This run uses the IHP SG13G2 PDK with a modified .lib file. The gates' delay, capacitance and power values were changed, so the results differ from those of the original IHP SG13G2. The other PDK files (.lef, .gds, wire RC) are unchanged.

===== src/rtl/regread_bypass_stage_pkg.sv =====
// Shared sizing for the register-read stage and the 12R/6W register file.
package regread_bypass_stage_pkg;

    localparam int RB_SRAM_DEPTH    = 128;
    localparam int RB_SRAM_INDEX    = $clog2(RB_SRAM_DEPTH);
    localparam int RB_SRAM_WIDTH    = 32;
    localparam int RB_NUM_LANES     = 6;
    localparam int RB_NUM_WB        = 6;
    localparam int RB_PAYLOAD_WIDTH = 64;
    localparam int RB_CNT_W         = 32;

    // Saturating 32-bit add for the bypass statistics counter.
    function automatic logic [RB_CNT_W-1:0] sat_add(input logic [RB_CNT_W-1:0] a,
                                                    input logic [RB_CNT_W-1:0] b);
        logic [RB_CNT_W:0] s;
        s = {1'b0, a} + {1'b0, b};
        return s[RB_CNT_W] ? {RB_CNT_W{1'b1}} : s[RB_CNT_W-1:0];
    endfunction

endpackage


===== src/rtl/regread_bypass_stage_bypass_mux.sv =====
// Per-source operand select: same-cycle write data overrides register-file
// read data on a tag match; the highest-numbered matching write port wins,
// mirroring last-write-wins inside the register file.
module regread_bypass_stage_bypass_mux
    import regread_bypass_stage_pkg::*;
#(
    parameter int SRAM_INDEX = RB_SRAM_INDEX,
    parameter int SRAM_WIDTH = RB_SRAM_WIDTH,
    parameter int NUM_WB     = RB_NUM_WB
) (
    input  logic [SRAM_INDEX-1:0]        tag,
    input  logic [SRAM_WIDTH-1:0]        rd_data,
    input  logic [NUM_WB-1:0]            wb_we,
    input  logic [NUM_WB*SRAM_INDEX-1:0] wb_addr,
    input  logic [NUM_WB*SRAM_WIDTH-1:0] wb_data,
    output logic [SRAM_WIDTH-1:0]        data,
    output logic                         hit
);

    // Ascending scan so a later (higher) matching port overwrites earlier ones.
    always_comb begin
        data = rd_data;
        hit  = 1'b0;
        for (int w = 0; w < NUM_WB; w++) begin
            if (wb_we[w] && (wb_addr[w*SRAM_INDEX +: SRAM_INDEX] == tag)) begin
                data = wb_data[w*SRAM_WIDTH +: SRAM_WIDTH];
                hit  = 1'b1;
            end
        end
    end

endmodule


===== src/rtl/regread_bypass_stage.sv =====
// Register-read stage: drives register-file read addresses, applies
// write-port bypass, and latches operands + payload into a one-deep
// output register with stall/flush and a bypass-hit counter.
module regread_bypass_stage
    import regread_bypass_stage_pkg::*;
#(
    parameter int SRAM_INDEX    = RB_SRAM_INDEX,
    parameter int SRAM_WIDTH    = RB_SRAM_WIDTH,
    parameter int NUM_LANES     = RB_NUM_LANES,
    parameter int NUM_WB        = RB_NUM_WB,
    parameter int PAYLOAD_WIDTH = RB_PAYLOAD_WIDTH
) (
    input  logic                                 clk,
    input  logic                                 reset,
    input  logic                                 valid_i,
    output logic                                 ready_o,
    input  logic [NUM_LANES-1:0]                 lane_valid_i,
    input  logic [2*NUM_LANES*SRAM_INDEX-1:0]    src_tag_i,
    input  logic [NUM_LANES*PAYLOAD_WIDTH-1:0]   payload_i,
    output logic [2*NUM_LANES*SRAM_INDEX-1:0]    rd_addr_o,
    input  logic [2*NUM_LANES*SRAM_WIDTH-1:0]    rd_data_i,
    input  logic [NUM_WB-1:0]                    wb_we_i,
    input  logic [NUM_WB*SRAM_INDEX-1:0]         wb_addr_i,
    input  logic [NUM_WB*SRAM_WIDTH-1:0]         wb_data_i,
    input  logic                                 stall_i,
    input  logic                                 flush_i,
    output logic                                 valid_o,
    output logic [NUM_LANES-1:0]                 lane_valid_o,
    output logic [2*NUM_LANES*SRAM_WIDTH-1:0]    opnd_o,
    output logic [NUM_LANES*PAYLOAD_WIDTH-1:0]   payload_o,
    output logic [RB_CNT_W-1:0]                  bypass_cnt_o
);

    localparam int NUM_SRC = 2 * NUM_LANES;
    localparam int HC_W    = $clog2(NUM_SRC + 1);

    logic                              valid_q;
    logic [NUM_LANES-1:0]              lane_valid_q;
    logic [NUM_SRC*SRAM_WIDTH-1:0]     opnd_q;
    logic [NUM_LANES*PAYLOAD_WIDTH-1:0] payload_q;
    logic [RB_CNT_W-1:0]               bypass_cnt_q;

    logic [NUM_SRC*SRAM_WIDTH-1:0]     sel_data;
    logic [NUM_SRC-1:0]                hit;
    logic [HC_W-1:0]                   hit_cnt;
    logic                              accept;

    // Tags go straight to the register file; data comes back the same cycle.
    assign rd_addr_o = src_tag_i;

    assign ready_o = !valid_q || !stall_i;
    assign accept  = valid_i && ready_o && !flush_i;

    for (genvar j = 0; j < NUM_SRC; j++) begin : g_src
        regread_bypass_stage_bypass_mux #(
            .SRAM_INDEX(SRAM_INDEX),
            .SRAM_WIDTH(SRAM_WIDTH),
            .NUM_WB    (NUM_WB)
        ) u_mux (
            .tag    (src_tag_i[j*SRAM_INDEX +: SRAM_INDEX]),
            .rd_data(rd_data_i[j*SRAM_WIDTH +: SRAM_WIDTH]),
            .wb_we  (wb_we_i),
            .wb_addr(wb_addr_i),
            .wb_data(wb_data_i),
            .data   (sel_data[j*SRAM_WIDTH +: SRAM_WIDTH]),
            .hit    (hit[j])
        );
    end

    // Count bypassed sources belonging to occupied lanes only.
    always_comb begin
        hit_cnt = '0;
        for (int j = 0; j < NUM_SRC; j++) begin
            if (hit[j] && lane_valid_i[j/2]) hit_cnt = hit_cnt + HC_W'(1);
        end
    end

    // Output register: flush beats accept beats drain; stall holds contents frozen.
    always_ff @(posedge clk or negedge reset) begin
        if (!reset) begin
            valid_q      <= 1'b0;
            lane_valid_q <= '0;
            opnd_q       <= '0;
            payload_q    <= '0;
        end else if (flush_i) begin
            valid_q      <= 1'b0;
            lane_valid_q <= '0;
        end else if (accept) begin
            valid_q      <= 1'b1;
            lane_valid_q <= lane_valid_i;
            opnd_q       <= sel_data;
            payload_q    <= payload_i;
        end else if (!stall_i) begin
            valid_q      <= 1'b0;
        end
    end

    // Bypass statistics; survives flush, saturates rather than wrapping.
    always_ff @(posedge clk or negedge reset) begin
        if (!reset)      bypass_cnt_q <= '0;
        else if (accept) bypass_cnt_q <= sat_add(bypass_cnt_q, RB_CNT_W'(hit_cnt));
    end

    assign valid_o      = valid_q;
    assign lane_valid_o = lane_valid_q;
    assign opnd_o       = opnd_q;
    assign payload_o    = payload_q;
    assign bypass_cnt_o = bypass_cnt_q;

endmodule


===== config.mk =====
export PLATFORM = ihp-sg13g2
export DESIGN_NAME = regread_bypass_stage
export DESIGN_NICKNAME = d
export VERILOG_FILES = /design/src/rtl/regread_bypass_stage_pkg.sv /design/src/rtl/regread_bypass_stage_bypass_mux.sv /design/src/rtl/regread_bypass_stage.sv
export SDC_FILE = /design/constraint.sdc
export NUM_CORES = 2
export LEC_CHECK = 0
export BUFFER_PORTS_ARGS = -buffer_cell sg13g2_buf_2
export CAP_MARGIN = 40
export CORE_AREA = 22 22 661 664
export CTS_BUF_LIST = sg13g2_buf_8 sg13g2_buf_16
export CTS_CLUSTER_DIAMETER = 150
export CTS_CLUSTER_SIZE = 5
export DETAILED_ROUTE_END_ITERATION = 6
export DIE_AREA = 0 0 683 686
export LIB_FILES = /design/modified/sg13g2_stdcell_typ_1p20V_25C.lib
export PLACE_DENSITY = 0.49
export SYNTH_ARGS = -nofsm -noshare
export SYNTH_HDL_FRONTEND = slang
export SYNTH_SLANG_ARGS = --single-unit

===== constraint.sdc =====
create_clock -name clk -period 4.65 [get_ports clk]
set_input_delay 0.2325 -clock clk [delete_from_list [all_inputs] [get_ports clk]]
set_output_delay 0.2325 -clock clk [all_outputs]
set_load 0.01 [all_outputs]

===== ihp-sg13g2_excerpts/config.mk =====
# From ihp-sg13g2/config.mk (excerpt)
# A value set with ?= is a default, which the design's own settings replace.
export DONT_USE_CELLS += \
sg13g2_lgcp_1 \
sg13g2_sighold \
sg13g2_slgcp_1 \
sg13g2_dfrbp_2
export IO_PLACER_V ?= Metal2
export IO_PLACER_H ?= Metal3
export CORE_MARGIN ?= 17.5
export PLACE_DENSITY ?= 0.65
export MIN_ROUTING_LAYER    ?= Metal2
export MAX_ROUTING_LAYER    ?= Metal5

===== ihp-sg13g2_excerpts/tech.lef =====
# From ihp-sg13g2/lef/sg13g2_tech.lef (excerpt)
LAYER Metal1
  TYPE ROUTING ;
  DIRECTION HORIZONTAL ;
  PITCH 0.42 ;
  WIDTH 0.16 ;
END Metal1
LAYER Metal2
  TYPE ROUTING ;
  DIRECTION VERTICAL ;
  PITCH 0.48 ;
  WIDTH 0.20 ;
END Metal2
LAYER Metal3
  TYPE ROUTING ;
  DIRECTION HORIZONTAL ;
  PITCH 0.42 ;
  WIDTH 0.20 ;
END Metal3
LAYER Metal4
  TYPE ROUTING ;
  DIRECTION VERTICAL ;
  PITCH 0.48 ;
  WIDTH 0.20 ;
END Metal4
LAYER Metal5
  TYPE ROUTING ;
  DIRECTION HORIZONTAL ;
  PITCH 0.42 ;
  WIDTH 0.20 ;
END Metal5
# From ihp-sg13g2/lef/sg13g2_stdcell.lef (excerpt)
SITE CoreSite
  CLASS CORE ;
  SIZE 0.48 BY 3.78 ;
END CoreSite

===== ihp-sg13g2_excerpts/setRC.tcl =====
# From ihp-sg13g2/setRC.tcl (excerpt)
# kohm/um and pF/um, for estimates until the routed wires are extracted.
set_layer_rc -layer Metal2 -resistance 2.53519E-03 -capacitance 1.69121E-04
set_layer_rc -layer Metal3 -resistance 1.54329E-03 -capacitance 1.82832E-04
set_layer_rc -layer Metal4 -resistance 6.31424E-04 -capacitance 1.66454E-04
set_layer_rc -layer Metal5 -resistance 6.84051E-04 -capacitance 8.57431E-05
set_wire_rc -signal -resistance 2.07259E-03 -capacitance 1.73072E-04
set_wire_rc -clock -resistance 2.48603E-03 -capacitance 1.44812E-04

===== ihp-sg13g2_excerpts/modified/cells.lib =====
/* modified .lib: these are not the original PDK's values */
/* An excerpt, not the whole library; the values are the modified ones that the flow read. Cells:
   for some kinds of gate, the type with the most total area after synthesis. Some cells of the
   worst setup path after synthesis are included. Some of that path's arcs have their delay table,
   with only the index points near the path's slews and loads. Where several tables fit an arc's
   edges, the slowest sets its delay; tables that set no delay on this path are left out. The other
   tables are samples, cut to their first index points. Other cells, attributes and tables are
   omitted. */
/* /design/modified/sg13g2_stdcell_typ_1p20V_25C.lib (modified) */
library (sg13g2_stdcell_typ_1p20V_25C) {
  delay_model : table_lookup;
  capacitive_load_unit (1,pf);
  leakage_power_unit : "1pW";
  time_unit : "1ns";
  voltage_unit : "1V";
  input_threshold_pct_fall : 50;
  input_threshold_pct_rise : 50;
  nom_voltage : 1.2;
  output_threshold_pct_fall : 50;
  output_threshold_pct_rise : 50;
  slew_lower_threshold_pct_fall : 20;
  slew_lower_threshold_pct_rise : 20;
  slew_upper_threshold_pct_fall : 80;
  slew_upper_threshold_pct_rise : 80;
  power_lut_template (POWER_7x7ds1) {
    variable_1 : input_transition_time;
    variable_2 : total_output_net_capacitance;
  }
  lu_table_template (TIMING_DELAY_7x7ds1) {
    variable_1 : input_net_transition;
    variable_2 : total_output_net_capacitance;
  }
  power_lut_template (passive_POWER_7x1ds1) {
    variable_1 : input_transition_time;
  }
  cell (sg13g2_a21o_1) {
    area : 12.7008;
    pin (X) {
      direction : "output";
      function : "((A1*A2)+B1)";
      timing () {
        related_pin : "B1";
        timing_sense : positive_unate;
        timing_type : combinational;
        when : "(A1 * !A2)";
        cell_rise (TIMING_DELAY_7x7ds1) {
          index_1 ("0.0966, 0.174, 0.3294");
          index_2 ("0.001, 0.0234");
          values ( \
            "0.0660809, 0.117646", \
            "0.082232, 0.13557", \
            "0.104768, 0.16172" \
          );
        }
      }
    }
    pin (A1) {
      direction : "input";
      capacitance : 0.00320674;
    }
    pin (A2) {
      direction : "input";
      capacitance : 0.00331266;
    }
    pin (B1) {
      direction : "input";
      capacitance : 0.00310532;
    }
  }
  cell (sg13g2_a21oi_1) {
    area : 9.072;
    cell_leakage_power : 111.043;
    pin (Y) {
      direction : "output";
      function : "!((A1*A2)+B1)";
      internal_power () {
        related_pin : "B1";
        rise_power (POWER_7x7ds1) {
          index_1 ("0.0186, 0.0966, 0.174");
          index_2 ("0.001, 0.0234, 0.039");
          values ( \
            "0.00277802, 0.0033323, 0.00328117", \
            "0.00270439, 0.00302401, 0.00308351", \
            "0.00289515, 0.00292918, 0.00300289" \
          );
        }
      }
    }
    pin (A1) {
      direction : "input";
      capacitance : 0.00355643;
    }
    pin (A2) {
      direction : "input";
      capacitance : 0.0035984;
    }
    pin (B1) {
      direction : "input";
      capacitance : 0.00339638;
    }
  }
  cell (sg13g2_and4_1) {
    area : 14.5152;
    cell_leakage_power : 252.169;
    pin (X) {
      direction : "output";
      function : "(A*B*C*D)";
      timing () {
        related_pin : "D";
        timing_sense : positive_unate;
        timing_type : combinational;
        cell_fall (TIMING_DELAY_7x7ds1) {
          index_1 ("0.0186, 0.0966");
          index_2 ("0.001, 0.0234");
          values ( \
            "0.0974116, 0.174498", \
            "0.148902, 0.226623" \
          );
        }
      }
    }
    pin (A) {
      direction : "input";
      capacitance : 0.00199061;
    }
    pin (B) {
      direction : "input";
      capacitance : 0.00209646;
    }
    pin (C) {
      direction : "input";
      capacitance : 0.0020926;
    }
    pin (D) {
      direction : "input";
      capacitance : 0.00209929;
    }
  }
  cell (sg13g2_buf_1) {
    area : 7.2576;
    cell_leakage_power : 188.642;
    pin (X) {
      direction : "output";
      function : "A";
    }
    pin (A) {
      direction : "input";
      capacitance : 0.00210495;
    }
  }
  cell (sg13g2_buf_8) {
    area : 23.5872;
    pin (X) {
      direction : "output";
      function : "A";
      timing () {
        related_pin : "A";
        timing_sense : positive_unate;
        timing_type : combinational;
        cell_fall (TIMING_DELAY_7x7ds1) {
          index_1 ("0.0186, 0.0966, 0.174");
          index_2 ("0.001, 0.1872");
          values ( \
            "0.0813226, 0.165873", \
            "0.129255, 0.215367", \
            "0.161169, 0.250072" \
          );
        }
      }
    }
    pin (A) {
      direction : "input";
      capacitance : 0.00796618;
    }
  }
  cell (sg13g2_dfrbpq_1) {
    area : 48.9888;
    cell_leakage_power : 500.306;
    pin (Q) {
      direction : "output";
      function : "IQ";
      timing () {
        related_pin : "CLK";
        timing_sense : non_unate;
        timing_type : rising_edge;
        cell_rise (TIMING_DELAY_7x7ds1) {
          index_1 ("0.0186, 0.0966, 0.174");
          index_2 ("0.001, 0.0234, 0.039");
          values ( \
            "0.126613, 0.17946, 0.214546", \
            "0.157045, 0.210359, 0.245539", \
            "0.177837, 0.231053, 0.266224" \
          );
        }
      }
    }
    pin (CLK) {
      direction : "input";
      capacitance : 0.00227114;
      internal_power () {
        rise_power (passive_POWER_7x1ds1) {
          index_1 ("0.0186, 0.0966, 0.174");
          values ( \
            "0.00894791, 0.00863501, 0.00865639" \
          );
        }
      }
    }
    pin (D) {
      direction : "input";
      capacitance : 0.00116409;
    }
    pin (RESET_B) {
      direction : "input";
      capacitance : 0.00417106;
    }
    ff (IQ,IQN) {
      clear : "RESET_B'";
      clocked_on : "CLK";
      next_state : "D";
    }
  }
  cell (sg13g2_inv_1) {
    area : 5.4432;
    cell_leakage_power : 53.5527;
    pin (Y) {
      direction : "output";
      function : "!(A)";
      timing () {
        related_pin : "A";
        timing_sense : negative_unate;
        timing_type : combinational;
        cell_rise (TIMING_DELAY_7x7ds1) {
          index_1 ("0.0186, 0.0966");
          index_2 ("0.001, 0.0234");
          values ( \
            "0.0170687, 0.0704644", \
            "0.0330617, 0.105725" \
          );
        }
      }
    }
    pin (A) {
      direction : "input";
      capacitance : 0.0029248;
    }
  }
  cell (sg13g2_mux2_1) {
    area : 18.144;
    cell_leakage_power : 243.876;
    pin (X) {
      direction : "output";
      function : "(!S*A0)+(S*A1)";
      timing () {
        related_pin : "S";
        timing_sense : negative_unate;
        timing_type : combinational;
        when : "(A0 * !A1)";
        cell_fall (TIMING_DELAY_7x7ds1) {
          index_1 ("0.0186, 0.0966");
          index_2 ("0.001, 0.0234, 0.039");
          values ( \
            "0.158012, 0.23334, 0.274525", \
            "0.196071, 0.271317, 0.31264" \
          );
        }
      }
      internal_power () {
        related_pin : "S";
        rise_power (POWER_7x7ds1) {
          index_1 ("0.0186, 0.0966, 0.174");
          index_2 ("0.001, 0.0234");
          values ( \
            "0.0116183, 0.0121054", \
            "0.0115014, 0.0119638", \
            "0.0114614, 0.0118333" \
          );
        }
      }
    }
    pin (A0) {
      direction : "input";
      capacitance : 0.00305861;
    }
    pin (A1) {
      direction : "input";
      capacitance : 0.00317307;
    }
    pin (S) {
      direction : "input";
      capacitance : 0.00555534;
    }
  }
  cell (sg13g2_nand2_1) {
    area : 7.2576;
    cell_leakage_power : 70.6837;
    pin (Y) {
      direction : "output";
      function : "!(A*B)";
    }
    pin (A) {
      direction : "input";
      capacitance : 0.0024819;
    }
    pin (B) {
      direction : "input";
      capacitance : 0.00256118;
    }
  }
  cell (sg13g2_nand4_1) {
    area : 10.8864;
    pin (Y) {
      direction : "output";
      function : "!(A*B*C*D)";
      timing () {
        related_pin : "C";
        timing_sense : negative_unate;
        timing_type : combinational;
        cell_fall (TIMING_DELAY_7x7ds1) {
          index_1 ("0.0186, 0.0966");
          index_2 ("0.001, 0.0234");
          values ( \
            "0.0981952, 0.318821", \
            "0.130002, 0.356006" \
          );
        }
      }
    }
    pin (A) {
      direction : "input";
      capacitance : 0.00246909;
    }
    pin (B) {
      direction : "input";
      capacitance : 0.00258889;
    }
    pin (C) {
      direction : "input";
      capacitance : 0.002605;
    }
    pin (D) {
      direction : "input";
      capacitance : 0.00257943;
    }
  }
  cell (sg13g2_nor2_1) {
    area : 7.2576;
    cell_leakage_power : 90.3866;
    pin (Y) {
      direction : "output";
      function : "!(A+B)";
      timing () {
        related_pin : "A";
        timing_sense : negative_unate;
        timing_type : combinational;
        cell_rise (TIMING_DELAY_7x7ds1) {
          index_1 ("0.0186, 0.0966, 0.174");
          index_2 ("0.001, 0.0234, 0.039");
          values ( \
            "0.0503375, 0.2075, 0.315235", \
            "0.0787327, 0.244848, 0.352945", \
            "0.0941616, 0.277435, 0.386911" \
          );
        }
      }
    }
    pin (A) {
      direction : "input";
      capacitance : 0.00374004;
    }
    pin (B) {
      direction : "input";
      capacitance : 0.00359044;
    }
  }
  cell (sg13g2_o21ai_1) {
    area : 9.072;
    cell_leakage_power : 138.038;
    pin (Y) {
      direction : "output";
      function : "!((A1+A2)*B1)";
      timing () {
        related_pin : "A1";
        timing_sense : negative_unate;
        timing_type : combinational;
        cell_rise (TIMING_DELAY_7x7ds1) {
          index_1 ("0.0186, 0.0966, 0.174");
          index_2 ("0.001, 0.0234, 0.039");
          values ( \
            "0.0614942, 0.205737, 0.304505", \
            "0.0877204, 0.235549, 0.334578", \
            "0.104773, 0.261064, 0.360455" \
          );
        }
      }
    }
    pin (A1) {
      direction : "input";
      capacitance : 0.00330412;
    }
    pin (A2) {
      direction : "input";
      capacitance : 0.00327379;
    }
    pin (B1) {
      direction : "input";
      capacitance : 0.00314544;
    }
  }
  cell (sg13g2_or2_1) {
    area : 9.072;
    cell_leakage_power : 105.703;
    pin (X) {
      direction : "output";
      function : "(A+B)";
    }
    pin (A) {
      direction : "input";
      capacitance : 0.00224656;
    }
    pin (B) {
      direction : "input";
      capacitance : 0.00209038;
    }
  }
  cell (sg13g2_or4_1) {
    area : 14.5152;
    pin (X) {
      direction : "output";
      function : "(A+B+C+D)";
      timing () {
        related_pin : "B";
        timing_sense : positive_unate;
        timing_type : combinational;
        cell_fall (TIMING_DELAY_7x7ds1) {
          index_1 ("0.0186, 0.0966");
          index_2 ("0.001, 0.0234");
          values ( \
            "0.233909, 0.346053", \
            "0.268128, 0.380474" \
          );
        }
      }
    }
    pin (A) {
      direction : "input";
      capacitance : 0.00235494;
    }
    pin (B) {
      direction : "input";
      capacitance : 0.00227241;
    }
    pin (C) {
      direction : "input";
      capacitance : 0.00224259;
    }
    pin (D) {
      direction : "input";
      capacitance : 0.00216788;
    }
  }
  cell (sg13g2_xnor2_1) {
    area : 14.5152;
    cell_leakage_power : 245.406;
    pin (Y) {
      direction : "output";
      function : "!(A^B)";
      timing () {
        related_pin : "A";
        timing_sense : non_unate;
        timing_type : combinational;
        cell_rise (TIMING_DELAY_7x7ds1) {
          index_1 ("0.0186, 0.0966, 0.174");
          index_2 ("0.001, 0.0234");
          values ( \
            "0.0500444, 0.171502", \
            "0.0753828, 0.201096", \
            "0.0911234, 0.226658" \
          );
        }
      }
    }
    pin (A) {
      direction : "input";
      capacitance : 0.00556557;
    }
    pin (B) {
      direction : "input";
      capacitance : 0.00503743;
    }
  }
}

Results with the modified .lib:
Use of the excerpt's cells after synthesis.
Cells by type: dfrbpq_1 (number 807, area of all instances 39534.0 um^2); mux2_1 (number 1013, area of all instances 18379.9 um^2); a21oi_1 (number 940, area of all instances 8527.7 um^2); buf_1 (number 1133, area of all instances 8222.9 um^2); nor2_1 (number 1133, area of all instances 8222.9 um^2); xnor2_1 (number 420, area of all instances 6096.4 um^2); nand2_1 (number 677, area of all instances 4913.4 um^2); o21ai_1 (number 530, area of all instances 4808.2 um^2); a21o_1 (number 161, area of all instances 2044.8 um^2); buf_8 (number 67, area of all instances 1580.3 um^2); nand4_1 (number 121, area of all instances 1317.3 um^2); and4_1 (number 31, area of all instances 450.0 um^2); or2_1 (number 25, area of all instances 226.8 um^2); inv_1 (number 38, area of all instances 206.8 um^2); or4_1 (number 3, area of all instances 43.5 um^2); types not in the excerpt (23) (number 1133, area of all instances 12143.7 um^2); total (number 8232, area of all instances 116718.5 um^2).

Worst setup path after synthesis, arc by arc. Ideal clock, no wire load.

Path type: in2reg. Input arrival: 0.2325 ns.

Arcs: buf_2 (arc A to X, edges fall to fall, slew at the input 0.0000 ns, load capacitance 0.0189 pF, cell delay 0.0984 ns); buf_8 (arc A to X, edges fall to fall, slew at the input 0.0531 ns, load capacitance 0.0551 pF, cell delay 0.1273 ns); xnor2_1 (arc A to Y, edges fall to fall, slew at the input 0.0476 ns, load capacitance 0.0020 pF, cell delay 0.0818 ns); and4_1 (arc D to X, edges fall to fall, slew at the input 0.0336 ns, load capacitance 0.0057 pF, cell delay 0.1234 ns); a22oi_1 (arc A2 to Y, edges fall to rise, slew at the input 0.0416 ns, load capacitance 0.0021 pF, cell delay 0.0585 ns); and4_1 (arc D to X, edges rise to rise, slew at the input 0.0482 ns, load capacitance 0.0081 pF, cell delay 0.2278 ns); buf_8 (arc A to X, edges rise to rise, slew at the input 0.0752 ns, load capacitance 0.0220 pF, cell delay 0.1182 ns); mux2_1 (arc S to X, edges rise to fall, slew at the input 0.0349 ns, load capacitance 0.0036 pF, cell delay 0.1747 ns); a22oi_1 (arc A2 to Y, edges fall to rise, slew at the input 0.0439 ns, load capacitance 0.0081 pF, cell delay 0.0859 ns); buf_8 (arc A to X, edges rise to rise, slew at the input 0.0828 ns, load capacitance 0.0217 pF, cell delay 0.1228 ns); xnor2_1 (arc A to Y, edges rise to rise, slew at the input 0.0352 ns, load capacitance 0.0081 pF, cell delay 0.0942 ns); buf_8 (arc A to X, edges rise to rise, slew at the input 0.0940 ns, load capacitance 0.0254 pF, cell delay 0.1317 ns); [... 5 more ...]; buf_8 (arc A to X, edges fall to fall, slew at the input 0.0776 ns, load capacitance 0.0114 pF, cell delay 0.1224 ns); and2_1 (arc A to X, edges fall to fall, slew at the input 0.0284 ns, load capacitance 0.0033 pF, cell delay 0.0856 ns); buf_4 (arc A to X, edges fall to fall, slew at the input 0.0288 ns, load capacitance 0.0082 pF, cell delay 0.0933 ns); o21ai_1 (arc A1 to Y, edges fall to rise, slew at the input 0.0284 ns, load capacitance 0.0067 pF, cell delay 0.1013 ns); a21o_1 (arc B1 to X, edges rise to rise, slew at the input 0.1003 ns, load capacitance 0.0036 pF, cell delay 0.0728 ns); buf_4 (arc A to X, edges rise to rise, slew at the input 0.0245 ns, load capacitance 0.0102 pF, cell delay 0.1052 ns); nand4_1 (arc C to Y, edges rise to fall, slew at the input 0.0363 ns, load capacitance 0.0078 pF, cell delay 0.1731 ns); buf_8 (arc A to X, edges fall to fall, slew at the input 0.1549 ns, load capacitance 0.0352 pF, cell delay 0.1695 ns); or4_1 (arc B to X, edges fall to fall, slew at the input 0.0435 ns, load capacitance 0.0078 pF, cell delay 0.2791 ns); buf_8 (arc A to X, edges fall to fall, slew at the input 0.0742 ns, load capacitance 0.0278 pF, cell delay 0.1278 ns); buf_16 (arc A to X, edges fall to fall, slew at the input 0.0358 ns, load capacitance 0.0344 pF, cell delay 0.0997 ns); nand3_1 (arc A to Y, edges fall to rise, slew at the input 0.0296 ns, load capacitance 0.0012 pF, cell delay 0.0365 ns).

Data arrival time: 3.8938 ns. Required time: 4.5524 ns. Slack: 0.6586 ns.

Results with the modified .lib:
==> flow_summary_export.csv <==
group,metric,value,unit
yosys,synth_largest_area_cell,"dfrbpq_1",
detailed_routing,wire_per_inst,60.4,um
cts,cts_resized,0,
grt,grt_max_degree,17,
yosys,synth_top_area_share,33.9,%
yosys,ys_types,38,
sta,fmax,249,MHz
critical_path,reg2regPathDepth,11,
detailed_routing,drt-metal2-wl,271000,um
pwr,p_leak,18800,nW
cts,clock_latency,600,ps
floorplanning,nWellTaps,0,
sta,tightest_slew,1120,ps
detailed_routing,drc,0,
sta,timing.slew.headroom,55.3,%
yosys,netlist_area,117000,um^2
critical_path,critical_path.top_delay_family,"simple AND/OR/NAND/NOR gates",
grt,track_usage,17.1,%
cts,htree_levels,5,
critical_path,crit-reg2reg-launch,"bypass_cnt_o[5]$_DFFE_PN0P_",
cts,cts_made_buffers,212,
sta,finalHoldViolations,0,
grt,grt_pass1_wl,829000,um
floorplanning,ios,1995,
cts,clock-sinks,807,
detailed_routing,metal4_wirelength,63500,um
sta,min_period,4020,ps
sta,fin_crit_sh,86.5,%
sta,drv_fanout,1,
hold_path,hold_class,"primary input to register",
final_layout,design_area,150000,um^2
final_layout,nets,12000,
placement,hpwl,572000,um
sta,slew_violations,0,
critical_path,r2r_slack,1580,ps
yosys,syn_nets,9335,
detailed_routing,via_per_inst,7.18,
yosys,synth_area_leaders,"dfrbpq_1, mux2_1, a21oi_1, buf_1, nor2_1",
final_layout,syn2layout_area_growth,28.8,%
yosys,ys_seq_area_share,33.9,%
floorplanning,die_w,683,um
grt,antenna_found_initial,48,
yosys,synth_area_per_cell,14.2,um^2
floorplanning,die-area,469000,um^2
critical_path,end_kind,"register",
hold_path,hold_path_startpoint,"wb_data_i[171]",
cts,cts_tree,"done",
cts,clkTransAtPathRegs,30,ps
cts,cts_setup_buffers,0,
sta,setup_viol_count_final,0,
cts,cts-root-buf,"buf_16",
critical_path,cp.arrival,4470,ps
placement,placed_area,133000,um^2
critical_path,worst-path-max-fanout,8,
yosys,synth_seq_cells,807,
detailed_routing,highest_layer,"Metal5",
cts,clock_path_buffers,4,
final_layout,final_common_cell,"buf_2",
detailed_routing,drtAntennaViolNets,0,
floorplanning,start_util,28.6,%
status,status,"finished with violations",
final_layout,instances_no_fill,10900,
critical_path,max_stage_delay,390,ps
pwr,ir_drop,0.00556,V
yosys,ys_warn_count,1,
grt,overflow,0,
detailed_routing,via_count,78200,
critical_path,crit_chain,"buf_2 > buf_1 > xor2_1 > nor4_2 > a22oi_1 > and3_1 > xor2_1 > a22oi_1 > buf_1 > a21o_1 > nand4_1 > buf_2 > xor2_1 > nor3_2 > or4_2 > buf_1 > a21oi_1 > or4_2 > a21o_2 > nand4_1 > buf_8 > or4_1 > buf_2 > nand3_1",
pwr,power_density,155,nW/um^2
floorplanning,fp.coreArea,408000,um^2
detailed_routing,first_pass_iters,5,
critical_path,crit_type,"primary input to register",
grt,grt_pass1_vias,74000,
critical_path,cp.required,5100,ps
critical_path,slowest_stage,"buf_1",
detailed_routing,wirelength,657000,um
detailed_routing,dr.first_iter.drc_count,8837,
job,cap_violations,0,
sta,rsz0062_at_grt,"no",
placement,io_buffers,1994,
final_layout,final_cell_mix,"buf_2, buf_1, nor2_1",
final_layout,drive_gt1_share,21.3,%
placement,dp_cells,10200,
detailed_routing,dr_wl_metal3,315000,um
hold_path,hold_depth,4,
yosys,synth_cells,8232,
status,violations,"fanout limit",
critical_path,reg2reg_to,"bypass_cnt_o[17]$_DFFE_PN0P_",
critical_path,path_buf_inv,7,
sta,fin_skew,55.4,ps
floorplanning,die_h,686,um
placement,finalWeightedCongestion,0.746,
sta,fin_setup_tns,0,ps
floorplanning,num_rows,169,
critical_path,crit_path_start_kind,"primary input",
cts,cts_hold_buf,431,
hold_path,holdPathEnd,"opnd_o[171]$_DFFE_PN0P_",
==> cells in the mapped netlist <==
master and number:
or2_1 25, mux2_1 1013, nor3_1 113, nand2_1 677, and4_1 31, buf_1 1133, a221oi_1 43, nand2b_1 292
a21oi_1 940, a21o_2 1, xnor2_1 420, and4_2 1, or3_1 11, buf_8 67, nor2_1 1133, nor4_1 185
nand2_2 4, or4_1 3, o21ai_1 530, nand3_1 123, and3_1 11, and3_2 1, a21o_1 161, a22oi_1 50
buf_16 2, nor2b_1 10, xor2_1 108, inv_1 38, dfrbpq_1 807, or4_2 2, a21oi_2 2, nand3b_1 3
nor3_2 2, nor4_2 9, buf_4 51, buf_2 82, and2_1 27, nand4_1 121
==> sequential cells by signal (all words and copies together), names as in the netlist <==
signal	flops
valid_o	1
payload_o	384
lane_valid_o	6
opnd_o	384
bypass_cnt_o	32
==> logic make-up (layout without fill, tap and decap cells) <==
group / Yosys count / in the layout / share of synthesized area [%]
AND/OR/NAND/NOR: 2784 / 2784 / 19.7
buffers and inverters: 1373 / 3996 / 9.93
AO/OA/AOI/OAI: 1727 / 1727 / 14.2
multiplexers: 1013 / 1013 / 15.7
other: 0 / 25 / 0
XOR/XNOR: 528 / 528 / 6.57
flip-flops: 807 / 807 / 33.9
==> layout make-up <==
class,instances,area (um^2)
fillers,26400,258000
multi-input cells,6052,65600
flip-flops and latches,807,39500
repair buffers,3738,35100
clock buffers,215,9750
inverters,38,207
diodes,25,136
clock inverters,5,32.7
==> report_power, final <==
group	internal [mW]	switching [mW]
logic	2.17	3.22
registers	8.65	0.508
clock network	6.10	2.67
total	16.9	6.40
==> stage by stage <==
stage,setup WS [ps],util [%],hold slack [ps],total power [mW]
2_1_floorplan,659,-,237,11.3
3_3_place_gp,188,32.7,226,14.2
3_5_place_dp,143,32.7,234,14.2
4_1_cts,753,36.8,0.501,23.2
5_1_grt,496,36.8,3.16,23.9
6_report,628,36.8,58.7,23.3
==> routing by layer <==
metal / vias up / global-route usage (%)
Metal1: 33600 / -
Metal3: 5326 / 29.8
Metal4: 389 / 2.97
Metal2: 38900 / 35.9
Metal5: - / 0.506
==> worst min-delay path: stages <==
cell and delay [ps]:
buf_2 130, nor2_1 100, nor4_1 70, a21o_1 60
==> worst max-delay path by stage <==
stage	start	endpoint	slack [ps]	cells past startpoint
floorplan	wb_addr_i[24]	bypass_cnt_o[15]$_DFFE_PN0P_	660	29
global placement	wb_addr_i[4]	bypass_cnt_o[15]$_DFFE_PN0P_	190	24
detailed placement	wb_addr_i[4]	bypass_cnt_o[15]$_DFFE_PN0P_	140	24
CTS	wb_addr_i[4]	bypass_cnt_o[15]$_DFFE_PN0P_	750	24
global route	wb_addr_i[4]	bypass_cnt_o[15]$_DFFE_PN0P_	500	24
finish	wb_addr_i[11]	bypass_cnt_o[15]$_DFFE_PN0P_	630	24
Power figures use the tool's default switching activity.
